### config.mk
export PLATFORM = ihp-sg13g2
export DESIGN_NAME = pipo_route_engine
export DESIGN_NICKNAME = d
export VERILOG_FILES = /design/src/rtl/pipo_route_engine.sv
export SDC_FILE = /design/constraint.sdc
export NUM_CORES = 1
export LEC_CHECK = 0
export ABC_AREA = 1
export BUFFER_PORTS_ARGS = -buffer_cell sg13g2_buf_2
export CAP_MARGIN = 20
export CORE_UTILIZATION = 51
export CTS_CLUSTER_SIZE = 5
export DETAILED_ROUTE_END_ITERATION = 8
export PLACE_DENSITY = 0.78
export SLEW_MARGIN = 20
export SYNTH_ARGS = -nofsm -noshare
export SYNTH_HDL_FRONTEND = slang
export SYNTH_SLANG_ARGS = --single-unit
### constraint.sdc
create_clock -name clk -period 1.5 [get_ports clk]
set_input_delay 0.375 -clock clk [delete_from_list [all_inputs] [get_ports clk]]
set_output_delay 0.375 -clock clk [all_outputs]
set_load 0.1 [all_outputs]
### src/rtl/pipo_route_engine.sv
// Two-operand PIPO load/execute engine: captures A then B under a start/done
// handshake, combines them by mode and decodes B's MSBs into one-hot slave selects.
module pipo_route_engine #(
   parameter int DATA_W   = 16,
   parameter int SEL_W    = 2,
   parameter int NUM_HSEL = 3
) (
   input  logic                clk,
   input  logic                rst_n,
   input  logic                start,
   input  logic [1:0]          mode,
   input  logic [DATA_W-1:0]   data_in1,
   input  logic [DATA_W-1:0]   data_in2,
   output logic                busy,
   output logic                done,
   output logic [DATA_W-1:0]   data_out,
   output logic [NUM_HSEL-1:0] hsel,
   output logic                err
);

   typedef enum logic [1:0] {
      IDLE   = 2'd0,
      LOAD_B = 2'd1,
      EXEC   = 2'd2
   } state_t;

   state_t                state_q, state_d;
   logic [DATA_W-1:0]     reg_a_q, reg_a_d;
   logic [DATA_W-1:0]     reg_b_q, reg_b_d;
   logic [1:0]            mode_q, mode_d;
   logic                  busy_q, busy_d;
   logic                  done_q, done_d;
   logic [DATA_W-1:0]     data_out_q, data_out_d;
   logic [NUM_HSEL-1:0]   hsel_q, hsel_d;
   logic                  err_q, err_d;

   logic [DATA_W-1:0]     result_s;
   logic [SEL_W-1:0]      idx_s;
   logic [NUM_HSEL-1:0]   dec_s;

   // Mode-selected ALU and slave-index decode from the captured operands.
   always_comb begin
      result_s = reg_a_q;
      case (mode_q)
         2'd0:    result_s = reg_a_q;
         2'd1:    result_s = reg_b_q;
         2'd2:    result_s = reg_a_q + reg_b_q;
         2'd3:    result_s = reg_a_q ^ reg_b_q;
         default: result_s = reg_a_q;
      endcase
      idx_s = reg_b_q[DATA_W-1 -: SEL_W];
      dec_s = '0;
      for (int i = 0; i < NUM_HSEL; i++) begin
         dec_s[i] = (idx_s == SEL_W'(i));
      end
   end

   // Next-state and output-register logic; an out-of-range index leaves dec_s all-zero.
   always_comb begin
      state_d    = state_q;
      reg_a_d    = reg_a_q;
      reg_b_d    = reg_b_q;
      mode_d     = mode_q;
      done_d     = 1'b0;
      data_out_d = data_out_q;
      hsel_d     = hsel_q;
      err_d      = err_q;
      case (state_q)
         IDLE: begin
            if (start) begin
               reg_a_d = data_in1;
               mode_d  = mode;
               state_d = LOAD_B;
            end else begin
               state_d = IDLE;
            end
         end
         LOAD_B: begin
            reg_b_d = data_in2;
            state_d = EXEC;
         end
         EXEC: begin
            data_out_d = result_s;
            hsel_d     = dec_s;
            err_d      = ~|dec_s;
            done_d     = 1'b1;
            state_d    = IDLE;
         end
         default: begin
            state_d = IDLE;
         end
      endcase
      busy_d = (state_d == LOAD_B) || (state_d == EXEC);
   end

   // State and output registers.
   always_ff @(posedge clk or negedge rst_n) begin
      if (!rst_n) begin
         state_q    <= IDLE;
         reg_a_q    <= '0;
         reg_b_q    <= '0;
         mode_q     <= 2'd0;
         busy_q     <= 1'b0;
         done_q     <= 1'b0;
         data_out_q <= '0;
         hsel_q     <= '0;
         err_q      <= 1'b0;
      end else begin
         state_q    <= state_d;
         reg_a_q    <= reg_a_d;
         reg_b_q    <= reg_b_d;
         mode_q     <= mode_d;
         busy_q     <= busy_d;
         done_q     <= done_d;
         data_out_q <= data_out_d;
         hsel_q     <= hsel_d;
         err_q      <= err_d;
      end
   end

   assign busy     = busy_q;
   assign done     = done_q;
   assign data_out = data_out_q;
   assign hsel     = hsel_q;
   assign err      = err_q;

endmodule

==> results of run 1 <==
-- where the power goes --
group          switching (mW)  total [mW]  internal, mW
clock network           0.446        1.26         0.813
registers               0.257        3.04          2.79
logic                    1.81        2.70         0.896
total                    2.51        7.01          4.50
-- final timing paths --
path / slack (ps) / to / start / cells after the start
worst max-delay path: -100 / data_out[15]$_DFFE_PN0P_ / reg_b_q[1]$_DFFE_PN0P_ / 21
worst min-delay path: 210 / reg_b_q[1]$_DFFE_PN0P_ / data_in2[1] / 3
worst max register to register: -100 / data_out[15]$_DFFE_PN0P_ / reg_b_q[1]$_DFFE_PN0P_ / 21
worst min register to register: 270 / busy$_DFF_PN0_ / state_q[1]$_DFF_PN0_ / 1
max in group asynchronous: 840 / reg_b_q[7]$_DFFE_PN0P_ / rst_n / 3
min in group asynchronous: 320 / done$_DFF_PN0_ / rst_n / 1
-- cells by family (layout without fill, tap and decap cells) --
group | Yosys count | count (layout) | synth area share, %
simple gates | 117 | 117 | 18.3
compound gates | 71 | 71 | 14.1
buf+inv | 59 | 187 | 6.30
flops | 58 | 58 | 51.3
mux | 27 | 27 | 8.89
xor+xnor | 4 | 4 | 1.05
-- what timing repair did --
item                       CTS  global route
setup buffers               21             3
pin swaps                    9             9
setup endpoints to repair    3             8
gates resized for setup      6            13
-- per-layer routing --
metal | vias up | routed length, µm
Metal1 | 1449 | -
Metal2 | 1213 | 5910
Metal3 | 81 | 4410
Metal4 | 2 | 518
Metal5 | - | 14
-- cells in the final DEF (no fill, tap or decap), drive strengths merged --
cell type / n
buf: 135
dfrbpq: 58
inv: 52
nand2: 43
nor2: 31
mux2: 27
nand3: 20
o21ai: 17
a21oi: 17
a22oi: 16
a221oi: 15
nand3b: 8
a21o: 6
nor3: 3
xor2: 3
and2: 3
nand4: 3
nand2b: 3
nor2b: 2
or2: 1
xnor2: 1
-- through the flow --
step	setup TNS, ps	setup WS [ps]	total power, mW
floorplan	0	90.1	4.95
global placement	0	24.6	5.51
detailed placement	-130	-102	5.57
CTS	-178	-46.7	6.96
global route	-1250	-248	7.37
finish	-294	-102	7.01
-- sequential cells by signal, indices dropped and copies added, names as in the netlist --
register and flops:
busy 1, done 1, hsel 3, data_out 16, err 1, reg_a_q 16
reg_b_q 16, mode_q 2, state_q 2
-- worst min-delay path: stages --
cell,delay (ps)
buf_2,60
nand2_1,30
o21ai_1,40
-- layout make-up --
type	count	area, µm²
fillers	537	3650
clock inverters	6	32.7
multi-input cells	219	2370
repair buffers	118	1030
flip-flops and latches	58	2850
inverters	46	256
clock buffers	17	392
==> impl_metrics.csv, run 1 <==
group,metric,value,unit
timing,holdWs,213,ps
detailed_routing,avgRoutedWirePerCell,23.4,µm
synthesis,synth.distinct_cells,27,
floorplan,die_x,139,µm
setup_path,endpoint_kind,"register",
global_route,grt_max_degree,17,
setup_path,critPathKind,"register to register",
final_layout,final_util,65.5,%
final_layout,diodes,0,
clock_network,cts_made_buffers,17,
placement,place_area,6310,µm²
floorplan,tapCellCount,0,
floorplan,rows,27,
timing,slew_viol_final,0,
clock_network,cts_hold_buffers,0,
setup_path,critPathArrivalTime,1800,ps
floorplan,dieArea,19400,µm²
setup_path,cpMaxStageDelayCell,"dfrbpq_2",
clock_network,cts.htree.levels,4,
flow_run,maxCapViolCount,0,
run_status,violations,"fanout limit, setup timing",
timing,rsz0062_at_grt,"yes",
floorplan,initial_utilization,52.3,%
floorplan,die_h,139,µm
synthesis,yosys_warnings,1,
timing,setup_viol,6,
synthesis,synth_cells,336,
global_route,gr-max-usage-layer,"Metal2",
synthesis,ys_ff_latch,58,
final_layout,layout.nets,497,
synthesis,synth_most_common_cell,"dfrbpq_1",
global_route,first_global_vias,2802,
synthesis,yosys-top-cells-count,"dfrbpq_1, inv_1, nand2_1, nor2_1, mux2_1",
detailed_routing,drt_iter0_markers,283,
timing,drv_fanout,1,
timing,slew_headroom,83.4,%
clock_network,cts_tree,"built",
placement,place_congestion,0.482,
detailed_routing,wl,10900,µm
synthesis,synth_largest_area_cell,"dfrbpq_1",
detailed_routing,dr_total_vias,2745,
timing,post-route-min-period,1600,ps
clock_network,cts_sinks,58,
setup_path,start_kind,"register",
clock_network,insertion_delay,330,ps
global_route,overflow,0,
power,leakagePower,272,nW
final_layout,fin_area,6930,µm²
global_route,antenna_found_initial,0,
setup_path,crit_fanout,3,
detailed_routing,drc_errors,0,
floorplan,core_area,10600,µm²
detailed_routing,dr.pass1.iters,4,
timing,tightestPinTransition,416,ps
timing,setup_ws,-102,ps
timing,skew,2.66,ps
floorplan,pin_count,59,
worst_hold_path,hold_path.class,"input pin to register",
final_layout,final_cells,464,
setup_path,cp.buffers_inverters,1,
synthesis,synthFlopType,"dfrbpq_1",
global_route,metal4_usage,0.193,%
synthesis,synth.area.top_cells,"dfrbpq_1, mux2_1, inv_1, nand2_1, a221oi_1",
clock_network,clkTransAtPathRegs,30,ps
power,p_per_area,1010,nW/µm²
detailed_routing,antenna_left,0,
placement,dp_cells,420,
global_route,grt_usage,8.04,%
global_route,grt_pass1_wl,17500,µm
global_route,grtUsagemetal2,21.5,%
setup_path,critical-path-max-stage-delay,200,ps
placement,dpl.hpwl,8160,µm
clock_network,cts_max_path_buffers,2,
synthesis,syn_area,5530,µm²
timing,fin_crit_sh,107,%
final_layout,drive_gt1_share,26.1,%
final_layout,area_growth,25.3,%
synthesis,synth_nets,373,
placement,portBuffers,58,
synthesis,synth.top_cell.area_share,51.3,%
setup_path,timing.critical_path.mode_cell,"nand2_2",
setup_path,crit_family,"simple AND/OR/NAND/NOR gates",
run_status,status,"finished with violations",
timing,finalHoldViolations,0,
global_route,metal3_usage,11.7,%
synthesis,avgSynthCellArea,16.5,µm²
detailed_routing,via_per_inst,5.92,
setup_path,worstPathRequired,1700,ps
timing,fmax,624,MHz
clock_network,cts-root-buf,"buf_4",
power,vdd_drop_max,10.5,mV
synthesis,synth_seq_area_share,51.3,%
setup_path,path_cells,"nand2_2 -> nand2_2 -> nand3_1 -> nand3_1 -> nand3_1 -> nand3_1 -> buf_1 -> nand3_1 -> nand3_1 -> nand2_1 -> nand2_2 -> nand2_2 -> nand2_2 -> nand2_2 -> nand2_2 -> nand2_2 -> nand2_2 -> nand2_2 -> nand2_2 -> nand3_1 -> a21oi_1",
No activity file was read; power rests on OpenSTA's default activity.
==> inputs of run 2 (changes only) <==
--- a/config.mk
+++ b/config.mk
@@ -6,11 +6,11 @@
 export NUM_CORES = 1
 export LEC_CHECK = 0
 export ABC_AREA = 1
-export BUFFER_PORTS_ARGS = -buffer_cell sg13g2_buf_2
 export CAP_MARGIN = 20
-export CORE_UTILIZATION = 51
+export CORE_UTILIZATION = 56
 export CTS_CLUSTER_SIZE = 5
 export DETAILED_ROUTE_END_ITERATION = 8
+export DONT_BUFFER_PORTS = 1
 export PLACE_DENSITY = 0.78
 export SLEW_MARGIN = 20
 export SYNTH_ARGS = -nofsm -noshare
==> impl_metrics.csv, run 2 (synthesis gave the netlist of run 1 again) <==
group,metric,value,unit
detailed_routing,dr_total_vias,2491,
timing,tns,-109,ps
timing,fin_crit_sh,104,%
final_layout,seq_area,2850,µm²
floorplan,initial_utilization,59.2,%
placement,portBuffers,0,
setup_path,critPathKind,"register to register",
detailed_routing,avgRoutedWirePerCell,25.6,µm
global_route,antenna_found_initial,0,
floorplan,core_area,9340,µm²
timing,tightestPinTransition,468,ps
global_route,first_global_vias,2501,
global_route,grt_usage,7.93,%
final_layout,fillCellCount,451,
floorplan,die_x,134,µm
floorplan,pin_count,59,
timing,slew_headroom,81.3,%
clock_network,cts-root-buf,"buf_4",
timing,setup_ws,-54.5,ps
setup_path,critical-path-max-stage-delay,200,ps
clock_network,cts_sinks,58,
setup_path,cp.buffers_inverters,2,
power,total_power,6.69,mW
clock_network,clkTransAtPathRegs,30,ps
setup_path,endpoint_kind,"register",
setup_path,critPathArrivalTime,1760,ps
floorplan,dieArea,18100,µm²
timing,rsz0062_at_grt,"yes",
power,vdd_drop_max,8.32,mV
timing,slew_viol_final,0,
final_layout,drive_gt1_share,12.0,%
final_layout,layout.nets,424,
placement,dpl.hpwl,7320,µm
final_layout,fin_area,6220,µm²
timing,skew,3.76,ps
global_route,grt_pass1_wl,15700,µm
clock_network,cts.htree.levels,4,
setup_path,start_kind,"register",
placement,dp_cells,353,
global_route,grt_max_degree,59,
setup_path,ff2ff_path_depth,17,
clock_network,insertion_delay,330,ps
setup_path,worstPathRequired,1700,ps
setup_path,timing.critical_path.mode_cell,"nand3_1",
setup_path,cpMaxStageDelayCell,"dfrbpq_2",
setup_path,crit_fanout,4,
clock_network,cts_tree,"built",
run_status,violations,"fanout limit, setup timing",
setup_path,crit_family,"simple AND/OR/NAND/NOR gates",
power,p_per_area,1070,nW/µm²
worst_hold_path,hold_path.class,"input pin to asynchronous set/reset pin",
floorplan,tapCellCount,0,
placement,place_congestion,0.502,
timing,post-route-min-period,1550,ps
setup_path,r2r-start,"reg_b_q[1]$_DFFE_PN0P_",
placement,place_area,5660,µm²
floorplan,rows,25,
detailed_routing,antenna_left,0,
final_layout,multi_input_area,2360,µm²
flow_run,maxCapViolCount,0,
final_layout,layout_common_cells,"dfrbpq_1, inv_1, buf_1",
detailed_routing,drt_iter0_markers,227,
final_layout,final_cells,391,
detailed_routing,drc_errors,0,
clock_network,cts_max_path_buffers,2,
timing,drv_fanout,1,
final_layout,diodes,0,
detailed_routing,dr.pass1.iters,4,
placement,dp_slack,-35.3,ps
setup_path,r2r_end,"data_out[14]$_DFFE_PN0P_",
run_status,status,"finished with violations",
setup_path,path_cells,"nor2_2 -> inv_2 -> nand3_1 -> nand3_1 -> nand3_1 -> nand3_1 -> nand2_2 -> inv_2 -> a21oi_2 -> o21ai_1 -> nand3_1 -> nand2b_2 -> o21ai_1 -> nand2_1 -> nand2_1 -> nand3_1 -> a21oi_1",
final_layout,final_common_cell,"dfrbpq_1",
timing,holdWs,145,ps
global_route,overflow,0,
timing,setup_viol,4,
final_layout,area_growth,12.5,%
clock_network,cts_hold_buffers,0,
clock_network,cts_made_buffers,17,
detailed_routing,via_per_inst,6.37,
setup_path,r2r_setup_slack,-50,ps
power,leakagePower,234,nW
timing,finalHoldViolations,0,
final_layout,final_util,66.6,%
timing,fmax,643,MHz
floorplan,die_h,134,µm
detailed_routing,wl,10000,µm
-- run 2: cell count changes in the layout (fill, tap and decap cells not counted), moves of 2 or more --
cell / previous run / this run
buf_1: 43 / 41
buf_8: 18 / 16
buf_4: 3 / 1
buf_2: 71 / 4
-- run 2: timing repair --
| action | in CTS | in global routing |
|---|---|---|
| setup endpoints to repair | 3 | 7 |
| pin swaps | 4 | 8 |
| gates resized for setup | 4 | 6 |
| setup buffers | 8 | 7 |
-- run 2: cell type report --
class	count	area share (%)
clock inverter	6	0.525
sequential	58	45.8
clock buffer	17	6.30
inverter	46	4.11
timing repair buffer	45	5.36
multi-input combinational	219	37.9
-- run 2: worst max path at each step --
| stage | start | end | cells past startpoint |
|---|---|---|---|
| after floorplan | reg_b_q[1]$_DFFE_PN0P_ | data_out[15]$_DFFE_PN0P_ | 20 |
| after global placement | reg_b_q[1]$_DFFE_PN0P_ | data_out[15]$_DFFE_PN0P_ | 20 |
| after detailed placement | reg_b_q[1]$_DFFE_PN0P_ | data_out[15]$_DFFE_PN0P_ | 20 |
| after CTS | reg_a_q[1]$_DFFE_PN0P_ | data_out[15]$_DFFE_PN0P_ | 20 |
| after global routing | reg_b_q[1]$_DFFE_PN0P_ | data_out[14]$_DFFE_PN0P_ | 17 |
| final | reg_b_q[1]$_DFFE_PN0P_ | data_out[14]$_DFFE_PN0P_ | 17 |
-- run 2: report_power, final --
| part | internal, mW | switching [mW] | total (mW) |
|---|---|---|---|
| Sequential | 2.79 | 1.18 | 3.97 |
| Combinational | 0.677 | 0.781 | 1.46 |
| Clock | 0.814 | 0.450 | 1.26 |
-- run 2: routing by layer --
layer	track usage [%]	vias up	routed length (µm)	part of all wire (%)
Metal4	0.209	0	391	3.9
Metal5	0	-	0	0
Metal3	12.5	66	4370	44
Metal2	19.9	1122	5240	52
Metal1	-	1303	-	-
==> inputs of run 3 (changes only) <==
--- a/config.mk
+++ b/config.mk
@@ -7,10 +7,12 @@
 export LEC_CHECK = 0
 export ABC_AREA = 1
 export CAP_MARGIN = 20
+export CORE_MARGIN = 25
 export CORE_UTILIZATION = 56
 export CTS_CLUSTER_SIZE = 5
 export DETAILED_ROUTE_END_ITERATION = 8
 export DONT_BUFFER_PORTS = 1
+export HOLD_SLACK_MARGIN = 0.12
 export PLACE_DENSITY = 0.78
 export SLEW_MARGIN = 20
 export SYNTH_ARGS = -nofsm -noshare
==> impl_metrics.csv, run 3 (synthesis gave the netlist of run 1 again) <==
group,metric,value,unit
run_status,status,"finished with violations",
final_layout,fin_area,6270,µm²
floorplan,initial_utilization,59.2,%
setup_path,start_kind,"register",
timing,setup_viol,5,
placement,dpl.hpwl,8010,µm
timing,slew_headroom,81.9,%
global_route,overflow,0,
timing,slew_viol_final,0,
power,total_power,6.76,mW
detailed_routing,drc_errors,0,
final_layout,diodes,0,
clock_network,cts.htree.levels,4,
setup_path,cpMaxStageDelayCell,"dfrbpq_2",
clock_network,cts-root-buf,"buf_4",
placement,place_congestion,0.501,
floorplan,tapCellCount,0,
detailed_routing,via_per_inst,6.49,
setup_path,cp.buffers_inverters,0,
timing,rsz0062_at_grt,"yes",
clock_network,cts_tree,"built",
run_status,violations,"fanout limit, setup timing",
timing,fin_crit_sh,104,%
detailed_routing,dr_wl_metal3,4820,µm
final_layout,area_growth,13.3,%
timing,post-route-min-period,1560,ps
clock_network,cts_max_path_buffers,2,
final_layout,final_common_cell,"dfrbpq_1",
setup_path,r2r_setup_slack,-60,ps
setup_path,path_cells,"nand2_2 -> nand2_2 -> nand3_1 -> nand3_1 -> nand3_1 -> nand3_1 -> nand3_1 -> nand3_1 -> nand2_1 -> nand2_2 -> nand2_2 -> nand2_2 -> nand2_2 -> nand2_2 -> nand2_2 -> nand2_2 -> nand2_2 -> nand2_2 -> nand3_1 -> a21oi_1",
power,clock_power_share,18.8,%
final_layout,layout.nets,429,
detailed_routing,dr.pass1.iters,4,
clock_network,cts_sinks,58,
detailed_routing,wl,11000,µm
setup_path,critPathKind,"register to register",
power,comb_power_share,22.4,%
setup_path,crit_path_end,"data_out[15]$_DFFE_PN0P_",
timing,skew,6.24,ps
floorplan,dieArea,22300,µm²
detailed_routing,wl_metal2,5720,µm
clock_network,cts_made_buffers,17,
setup_path,path_depth,20,
setup_path,critical-path-max-stage-delay,210,ps
worst_hold_path,hold_path.class,"input pin to asynchronous set/reset pin",
final_layout,drive_gt1_share,12.9,%
detailed_routing,metal4_length,486,µm
placement,portBuffers,0,
clock_network,insertion_delay,340,ps
setup_path,critPathArrivalTime,1770,ps
power,p_per_area,1080,nW/µm²
timing,tightestPinTransition,453,ps
setup_path,crit_family,"simple AND/OR/NAND/NOR gates",
timing,drv_fanout,1,
detailed_routing,drt_iter0_markers,189,
setup_path,timing.critical_path.mode_cell,"nand2_2",
clock_network,clkTransAtPathRegs,30,ps
power,p_sw_share,36.4,%
setup_path,startpoint,"reg_a_q[1]$_DFFE_PN0P_",
setup_path,worstPathRequired,1710,ps
setup_path,r2r_end,"data_out[15]$_DFFE_PN0P_",
global_route,grt_max_degree,59,
timing,finalHoldViolations,0,
floorplan,rows,25,
global_route,antenna_found_initial,0,
power,p_switching,2.46,mW
final_layout,fillCellCount,453,
floorplan,pin_count,59,
setup_path,ff2ff_path_depth,20,
detailed_routing,dr_total_vias,2570,
detailed_routing,antenna_left,0,
final_layout,layout_common_cells,"dfrbpq_1, inv_1, buf_1",
power,seq_power_share,58.8,%
floorplan,die_h,149,µm
final_layout,multi_input_area,2360,µm²
global_route,grt_pass1_wl,17100,µm
clock_network,cts_hold_buffers,0,
power,intPower,4.30,mW
floorplan,die_x,149,µm
timing,setup_ws,-57.1,ps
final_layout,seq_area,2850,µm²
floorplan,core_area,9340,µm²
global_route,first_global_vias,2623,
power,leakagePower,231,nW
timing,fmax,642,MHz
flow_run,maxCapViolCount,0,
power,vdd_drop_max,21.0,mV
placement,place_area,5680,µm²
setup_path,crit_fanout,4,
global_route,grt_usage,7.01,%
detailed_routing,avgRoutedWirePerCell,27.8,µm
setup_path,endpoint_kind,"register",
setup_path,r2r-start,"reg_a_q[1]$_DFFE_PN0P_",
-- run 3: cell types whose count changed in the layout (fill, tap and decap cells not counted) --
cell,previous run,this run
buf_1,41,44
buf_2,4,6
dfrbpq_1,54,53
dfrbpq_2,4,5
nand2_1,30,29
nand2_2,13,14
-- run 3: power groups by stage --
stage / clock network (mW) / logic [mW] / registers (mW)
floorplan: 0 / 1.07 / 3.87
global placement: 0 / 1.30 / 4.00
detailed placement: 0 / 1.35 / 4.01
CTS: 1.28 / 1.47 / 4.00
global route: 1.36 / 1.69 / 4.05
finish: 1.27 / 1.52 / 3.98
-- run 3: routing by layer --
| metal | share of wire (%) | track usage [%] | up-vias |
|---|---|---|---|
| Metal1 | - | - | 1320 |
| Metal5 | 0 | 0 | - |
| Metal3 | 44 | 11.0 | 92 |
| Metal2 | 52 | 17.6 | 1158 |
| Metal4 | 4.4 | 0.208 | 0 |
-- run 3: metrics by stage --
stage	hold WS, ps	TNS [ps]	cells	util [%]	setup slack, ps
final	146	-143	396	67.1	-57.1
after global routing	124	-1150	396	67.1	-203
after CTS	140	-108	396	66.9	-28.5
after detailed placement	267	-139	355	60.8	-72.5
after global placement	264	0	355	60.8	37.7
after floorplan	253	0	336	-	90.1
-- run 3: worst min path at each step --
stage,startpoint,end,slack [ps],cells after the start
2_1_floorplan,state_q[1]$_DFF_PN0_,busy$_DFF_PN0_,250,1
3_3_place_gp,state_q[1]$_DFF_PN0_,busy$_DFF_PN0_,260,1
3_5_place_dp,state_q[1]$_DFF_PN0_,busy$_DFF_PN0_,270,1
4_1_cts,mode[0],mode_q[0]$_DFFE_PN0P_,140,2
5_1_grt,mode[0],mode_q[0]$_DFFE_PN0P_,120,2
6_report,rst_n,state_q[1]$_DFF_PN0_,150,0
-- run 3: cell type report --
cell class | count | share of cell area [%]
repair buffers | 50 | 5.96
flip-flops and latches | 58 | 45.5
inverters | 46 | 4.08
clock inverters | 6 | 0.521
multi-input cells | 219 | 37.7
clock buffers | 17 | 6.25
-- run 3: repair_timing --
| item | 4_1_cts | 5_1_grt |
|---|---|---|
| setup endpoints to repair | 4 | 8 |
| hold endpoints to repair | 0 | 0 |
| resized for setup | 7 | 6 |
| setup buffers | 18 | 3 |
| pin swaps | 7 | 6 |
